[src/rtl/attn_pkg.sv]
// Shared definitions for the attention-array feeder: default sizes and the
// loader state encoding.
package attn_pkg;

   localparam int DATA_W_DEF      = 16;
   localparam int WORDS_DEF       = 32;
   localparam int TIMEOUT_CYC_DEF = 255;

   localparam logic [2:0] S_IDLE   = 3'd0;
   localparam logic [2:0] S_LOAD_K = 3'd1;
   localparam logic [2:0] S_LOAD_Q = 3'd2;
   localparam logic [2:0] S_LOAD_V = 3'd3;
   localparam logic [2:0] S_RUN    = 3'd4;
   localparam logic [2:0] S_FINISH = 3'd5;

   function automatic logic is_load_state(input logic [2:0] s);
      return (s == S_LOAD_K) || (s == S_LOAD_Q) || (s == S_LOAD_V);
   endfunction

endpackage

[src/rtl/qkv_word_buffer.sv]
// WORDS x DATA_W register bank with one indexed write port; the whole bank is
// presented flat so the PE array sees every element at once.
module qkv_word_buffer
   import attn_pkg::*;
#(
   parameter int DATA_W = DATA_W_DEF,
   parameter int WORDS  = WORDS_DEF,
   localparam int IDX_W = $clog2(WORDS)
) (
   input  logic                      clk,
   input  logic                      rst,
   input  logic                      i_we,
   input  logic [IDX_W-1:0]          i_idx,
   input  logic [DATA_W-1:0]         i_data,
   output logic [DATA_W*WORDS-1:0]   o_buf
);

   genvar gi;
   generate
      for (gi = 0; gi < WORDS; gi++) begin : g_word
         logic [DATA_W-1:0] r_word;
         always_ff @(posedge clk or posedge rst) begin
            if (rst)
               r_word <= '0;
            else if (i_we && (i_idx == IDX_W'(gi)))
               r_word <= i_data;
         end
         assign o_buf[gi*DATA_W +: DATA_W] = r_word;
      end
   endgenerate

endmodule

[src/rtl/qkv_stream_loader.sv]
// Stream-to-operand loader for the 8x8 PE attention array: fills key, query,
// value buffers then runs the array. Optional RUN timeout: QKV_LOADER_TIMEOUT_EN.
module qkv_stream_loader
   import attn_pkg::*;
#(
   parameter int DATA_W      = DATA_W_DEF,
   parameter int WORDS       = WORDS_DEF,
   parameter int TIMEOUT_CYC = TIMEOUT_CYC_DEF
) (
   input  logic                    clk,
   input  logic                    rst,
   input  logic                    start,
   input  logic                    in_valid,
   input  logic [DATA_W-1:0]       in_data,
   output logic                    in_ready,
   output logic [DATA_W*WORDS-1:0] key,
   output logic [DATA_W*WORDS-1:0] query,
   output logic [DATA_W*WORDS-1:0] value,
   output logic                    pe_en,
   input  logic                    pe_all_done,
   output logic                    busy,
   output logic                    done,
   output logic                    err
);

   localparam int IDX_W = $clog2(WORDS);

   logic [2:0]       r_state;
   logic [2:0]       w_state_next;
   logic [IDX_W-1:0] r_word_cnt;
   logic             r_in_ready;
   logic             r_pe_en;
   logic             r_busy;
   logic             r_done;
   logic             r_err;
   logic             w_accept;
   logic             w_last_word;
   logic             w_timeout;

   assign w_accept    = in_valid & r_in_ready;
   assign w_last_word = (r_word_cnt == IDX_W'(WORDS - 1));

`ifdef QKV_LOADER_TIMEOUT_EN
   localparam int TCNT_W = $clog2(TIMEOUT_CYC + 1);
   logic [TCNT_W-1:0] r_run_cnt;

   always_ff @(posedge clk or posedge rst) begin
      if (rst)
         r_run_cnt <= '0;
      else if (r_state != S_RUN)
         r_run_cnt <= '0;
      else
         r_run_cnt <= r_run_cnt + 1'b1;
   end

   // Expiry on the TIMEOUT_CYC-th RUN cycle; a completion seen that same cycle takes priority.
   assign w_timeout = (r_state == S_RUN) && !pe_all_done &&
                      (r_run_cnt == TCNT_W'(TIMEOUT_CYC - 1));
`else
   logic w_unused_timeout_cfg;
   assign w_unused_timeout_cfg = (TIMEOUT_CYC > 0);
   assign w_timeout = 1'b0;
`endif

   always_comb begin
      w_state_next = r_state;
      case (r_state)
         S_IDLE:   if (start) w_state_next = S_LOAD_K;
         S_LOAD_K: if (w_accept && w_last_word) w_state_next = S_LOAD_Q;
         S_LOAD_Q: if (w_accept && w_last_word) w_state_next = S_LOAD_V;
         S_LOAD_V: if (w_accept && w_last_word) w_state_next = S_RUN;
         S_RUN:    if (pe_all_done || w_timeout) w_state_next = S_FINISH;
         S_FINISH: w_state_next = S_IDLE;
         default:  w_state_next = S_IDLE;
      endcase
   end

   // Outputs are decoded from the next state so they change together with it.
   always_ff @(posedge clk or posedge rst) begin
      if (rst) begin
         r_state    <= S_IDLE;
         r_word_cnt <= '0;
         r_in_ready <= 1'b0;
         r_pe_en    <= 1'b0;
         r_busy     <= 1'b0;
         r_done     <= 1'b0;
         r_err      <= 1'b0;
      end else begin
         r_state    <= w_state_next;
         r_in_ready <= is_load_state(w_state_next);
         r_pe_en    <= (w_state_next == S_RUN);
         r_busy     <= (w_state_next != S_IDLE);
         r_done     <= (w_state_next == S_FINISH);
         if (w_accept)
            r_word_cnt <= w_last_word ? '0 : r_word_cnt + 1'b1;
         if ((r_state == S_IDLE) && start)
            r_err <= 1'b0;
         else if (w_timeout)
            r_err <= 1'b1;
      end
   end

   qkv_word_buffer #(.DATA_W(DATA_W), .WORDS(WORDS)) u_key_buf (
      .clk   (clk),
      .rst   (rst),
      .i_we  (w_accept && (r_state == S_LOAD_K)),
      .i_idx (r_word_cnt),
      .i_data(in_data),
      .o_buf (key)
   );

   qkv_word_buffer #(.DATA_W(DATA_W), .WORDS(WORDS)) u_query_buf (
      .clk   (clk),
      .rst   (rst),
      .i_we  (w_accept && (r_state == S_LOAD_Q)),
      .i_idx (r_word_cnt),
      .i_data(in_data),
      .o_buf (query)
   );

   qkv_word_buffer #(.DATA_W(DATA_W), .WORDS(WORDS)) u_value_buf (
      .clk   (clk),
      .rst   (rst),
      .i_we  (w_accept && (r_state == S_LOAD_V)),
      .i_idx (r_word_cnt),
      .i_data(in_data),
      .o_buf (value)
   );

   assign in_ready = r_in_ready;
   assign pe_en    = r_pe_en;
   assign busy     = r_busy;
   assign done     = r_done;
   assign err      = r_err;

endmodule
[config.mk]
export PLATFORM = asap7
export DESIGN_NAME = qkv_stream_loader
export DESIGN_NICKNAME = d
export VERILOG_FILES = /design/src/rtl/attn_pkg.sv /design/src/rtl/qkv_word_buffer.sv /design/src/rtl/qkv_stream_loader.sv
export SDC_FILE = /design/constraint.sdc
export NUM_CORES = 2
export LEC_CHECK = 0
export BUFFER_PORTS_ARGS = -buffer_cell BUFx2_ASAP7_75t_R
export CAP_MARGIN = 5
export CORE_AREA = 1 1 52.4 52.6
export CORNER = TC
export DETAILED_ROUTE_END_ITERATION = 16
export DIE_AREA = 0 0 53.4 53.6
export MAX_ROUTING_LAYER = M5
export PLACE_DENSITY = 0.58
export SLEW_MARGIN = 20
export SYNTH_ARGS = -nofsm -noshare
export SYNTH_HDL_FRONTEND = slang
export SYNTH_HIERARCHICAL = 1
export SYNTH_MINIMUM_KEEP_SIZE = 0
export SYNTH_SLANG_ARGS = --single-unit
[constraint.sdc]
# times in ps, capacitances in fF
create_clock -name clk -period 4430 [get_ports clk]
set_clock_uncertainty 5 [all_clocks]
set_input_delay 443 -clock clk [delete_from_list [all_inputs] [get_ports clk]]
set_output_delay 443 -clock clk [all_outputs]
set_load 2 [all_outputs]
Word-level counts from Yosys, hierarchy flattened. Index checks and enable logic that the tools add are counted.

Register bits: 1549. Input port bits: 21. Output and inout bits: 1541.

Add/sub/neg operators: 1. Equal/unequal tests: 40. Multiplexer cells: 8. Bitwise operators: 1. Reduce and logical (&&, ||, !) cells: 106.

Operator list (number): $logic_and 1x1->1 (101); $eq 5x5->1 const B (16); $eq 5x4->1 const B (8); $eq 5x3->1 const B (4); $mux 3 (5); $pmux 3 s5 (1); $eq 3x2->1 const B (4); $eq 5x2->1 const B (2); $eq 3x3->1 const B (3); $eq 3x1->1 const B (2); $add 5x1->5 const B (1); $eq 5x1->1 const B (1); $logic_not 5->1 (1); $mux 5 (1); $logic_not 3->1 (1); $reduce_bool 3->1 (1); $logic_or 1x1->1 (2); $and 1x1->1 (1); $mux 1 (1).

Logic depth before layout (Yosys ltp).
Depth in word-level cells: 7. Gate-level depth with buffers: 10. Gate-level depth less buffers: 7.

Modules after synthesis. Netlist, hierarchy kept.

By module, submodules not included: qkv_word_buffer (instances 3, cells an instance 2263, area an instance 334.363 um2, seq. area each 194.089 um2); qkv_stream_loader (instances 1, cells an instance 64, area an instance 9.010 um2, seq. area each 4.549 um2).

Least setup slack after synthesis. No wires, ideal clock.

Path kind: input to register. Start: in in_valid. End: reg u_query_buf.g_word[10].r_word[0]. Data arrival time: 685.3 ps. Data required time: 4406.2 ps. Setup slack: 3720.8 ps. Stages on the path: 8. Path buffers: 2. Cell sequence: AND2x2 -> AND4x1 -> INVx2 -> BUFx6f -> OR4x2 -> NOR2x2 -> BUFx4f -> OA21x2.

Cells in the longest elaborated chain, start to end: 3.

Ends and longest elaborated chain: start, declared (line qkv_stream_loader.sv:13) `input logic in_valid,`; $and 1x1->1 (line qkv_stream_loader.sv:40) `assign w_accept = in_valid & r_in_ready;`; $logic_and 1x1->1 (line qkv_stream_loader.sv:115) `.i_we (w_accept && (r_state == S_LOAD_Q)),`; $logic_and 1x1->1 (line qkv_word_buffer.sv:25) `else if (i_we && (i_idx == IDX_W'(gi)))`; end signal, assigned (line qkv_word_buffer.sv:26) `r_word <= i_data;`; end, declared (line qkv_word_buffer.sv:21) `logic [DATA_W-1:0] r_word;`.

No other way between the ends. A chain may end at the register's enable or synchronous reset.

==> results.yml <==
worst_setup_path:
  critPathCaptureType: "async pin"
  worst_path_most_repeated_cell: "BUFx24"
  path_cells: "BUFx2, INVx4, BUFx10, BUFx24, BUFx6f, BUFx24, BUFx24"
  crit_fanout: 87
  crit_type: "primary input to async pin"
  max_stage_delay_ps: 58
  cp_slowest_cell: "INVx4"
  arrival_ps: 883
  startpoint_type: "primary input"
  critPathRequiredTime_ps: 4539
final_layout:
  final_util_pct: 46.7
  syn2layout_area_growth_pct: 21.5
  drive_gt1_share_pct: 35.6
  nFillCells: 13600
  fin_cells: 10300
  seq_area_um2: 587
  antenna-diode-count: 0
  nets: 9716
  multi_input_area_um2: 309
clock_tree:
  htreeDepth: 3
  ctsResizeCount: 0
  cts_root_buffer: "BUFx16f"
  clk_pin_slew_ps: 21
  clkSinkCount: 1548
  postCtsSetupBuffers: 0
  clk_latency_ps: 103
  cts_tree: "done"
  clockBufferDepth: 3
  cts_hold_buf: 0
  cts_made_buffers: 87
synth:
  synthArstFlopShare_pct: 100
  synth-seq-cells: 1548
  yosysSeqAreaShare_pct: 58.0
  synthFlopType: "DFFASRHQNx1"
  netlist_instances: 6853
  yosysUniqueCellTypes: 28
  synthXorXnorAreaFrac_pct: 0.0792
  synth_fa_ha_area_share_pct: 0
  synthSimpleGateAreaFrac_pct: 14.9
  syn_area_um2: 1010
  synth_compound_area_share_pct: 15.6
  avgSynthCellArea_um2: 0.148
  ys.warnings.count: 35
  synth_comb_area_leader: "compound AO/OA/AOI/OAI gates"
power_and_ir_drop:
  fin_total_pwr_mw: 1.52
  powerDensity_nw_per_um2: 1240
  p_leak_nw: 1070
  peakVddDrop_mv: 0.563
floorplan:
  dieHeight_um: 53.6
  row_count: 190
  die-width_um: 53.4
  dieArea_um2: 2860
  fp.coreArea_um2: 2630
  initial_core_util_pct: 38.4
  ios: 1562
timing:
  tns_ps: 0
  min_period_over_period_pct: 17.5
  worstMarginPinSlew_ps: 240
  setup_violations: 0
  slew_violations: 0
  rsz0062_at_grt: "false"
  slew_headroom_pct: 25.0
  finalHoldWorstSlack_ps: 65.0
  period_minus_slack_ps: 774
  finalHoldViolCount: 0
  fmax_mhz: 1290
route:
  drt_iter0_drc: 2065
  avgViaCountPerCell: 7.24
  wl_m3_mm: 16.0
  drcViolationCount: 0
  wl_m4_mm: 4.76
  detail_route.wl_per_cell_um: 3.33
  drt-m2-wl_mm: 12.4
  routed_wl_mm: 34.4
  firstDrtPassIters: 4
  drt.antenna.violating_nets: 0
  vias: 74800
worst_hold_path:
  hold_class: "flip-flop to flip-flop"
global_route:
  track_usage_pct: 18.0
  grt_pass1_vias: 63300
  grt-ovfl-total: 0
  grt_max_degree: 125
  grt_pass1_wl_mm: 46.7
place:
  io_buffers: 1560
  place_inst: 10200
  gp_congestion: 0.677
  hpwlAfterDp_mm: 23.9
job:
  cap_violations: 0
outcome:
  status: "finished, final reports clean"
through the flow:
stage | instance area [um^2] | worst slack, ps
final | 1230 | 3656
after global routing | 1230 | 3681
after CTS | 1220 | 3707
after detailed placement | 1180 | 3581
after global placement | 1180 | 3589
after floorplan | 1080 | 2552
path summary, 6_finish.rpt:
| path | start | endpoint | slack [ps] | cells past startpoint |
|---|---|---|---|---|
| max reg2reg | in_ready | u_value_buf/g_word[5].r_word[5] | 3942 | 7 |
| min in group asynchronous | rst | u_query_buf/g_word[30].r_word[1] | 369 | 2 |
| max | rst | u_key_buf/g_word[10].r_word[11] | 3656 | 7 |
| max in group clk | in_valid | u_value_buf/g_word[5].r_word[5] | 3681 | 7 |
| min | u_key_buf/g_word[16].r_word[0] | u_key_buf/g_word[16].r_word[0] | 65 | 2 |
| min reg2reg | u_key_buf/g_word[16].r_word[0] | u_key_buf/g_word[16].r_word[0] | 65 | 2 |
cells by family after synthesis:
group,after synthesis
other,5
AO/OA/AOI/OAI,1543
AND/OR/NAND/NOR,1679
XOR/XNOR,5
buffers and inverters,2073
flip-flops,1548
cell type report:
type                       instances  share of cell area [%]
multi-input combinational       3227                    25.1
tap                              572                    1.36
tie                             1549                    5.51
clock inverter                    32                   0.365
timing repair buffer            1713                    10.8
sequential                      1548                    47.7
inverter                        1569                    5.61
clock buffer                     127                    3.55
where the power goes:
group | internal, mW | switching (mW)
clock | 0.224 | 0.158
sequential | 0.542 | 0.0712
combinational | 0.242 | 0.287
total | 1.01 | 0.516
registers in the layout, indices dropped and copies added, names as in the netlist:
signal	flops
in_ready	1
u_query_buf/g_word.r_word	512
r_word_cnt	5
pe_en	1
u_key_buf/g_word.r_word	512
done	1
u_value_buf/g_word.r_word	512
busy	1
r_state	3
routing by layer:
metal,share of wire [%],track usage [%],vias to the layer above
M4,14,6.15,1057
M7,0,-,-
M3,46,26.6,6184
M5,3.8,3.23,0
M1,-,-,24600
M6,0,-,0
M2,36,32.3,43000
cells in the mapped netlist (6+ instances only):
| cell type | n | area (um^2) |
|---|---|---|
| OR5x1 | 37 | 4.32 |
| BUFx2 | 270 | 19.7 |
| NAND2x1 | 1351 | 118 |
| OR3x1 | 210 | 18.4 |
| INVx2 | 15 | 0.875 |
| OR4x1 | 38 | 3.88 |
| DFFASRHQNx1 | 1548 | 587 |
| OA21x2 | 1537 | 157 |
| NAND2x2 | 10 | 1.46 |
| BUFx6f | 45 | 6.56 |
| OR2x6 | 6 | 1.05 |
| OR4x2 | 6 | 0.700 |
| BUFx3 | 153 | 13.4 |
| NOR2x2 | 12 | 1.75 |
| BUFx12f | 24 | 6.30 |
| INVx1 | 1554 | 68.0 |
| BUFx4f | 12 | 1.40 |
placed cells by master (no fill, tap or decap), types with 2 or more instances in the layout:
master / n
BUFx6f: 14
BUFx10: 19
XNOR2x2: 5
CKINVDCx16: 3
NAND2x1: 1351
CKINVDCx5p33: 2
OR2x6: 6
INVx3: 10
BUFx2: 1552
INVx1: 1546
OR3x1: 210
INVx2: 20
INVx4: 13
OAI21x1: 3
OA21x2: 1537
BUFx3: 141
INVx5: 2
DFFASRHQNx1: 1548
BUFx24: 90
OR5x1: 37
BUFx16f: 10
BUFx8: 14
AND4x1: 3
INVx8: 5
TIEHIx1: 1548
AND2x2: 4
NOR2x2: 12
NAND2x2: 10
OR4x1: 38
OR4x2: 6
critical path: cells and delay by family:
family / cells / cell delay (ps)
buffers and inverters: 7 / 303
Note: power is estimated with default switching activity, not from simulation.
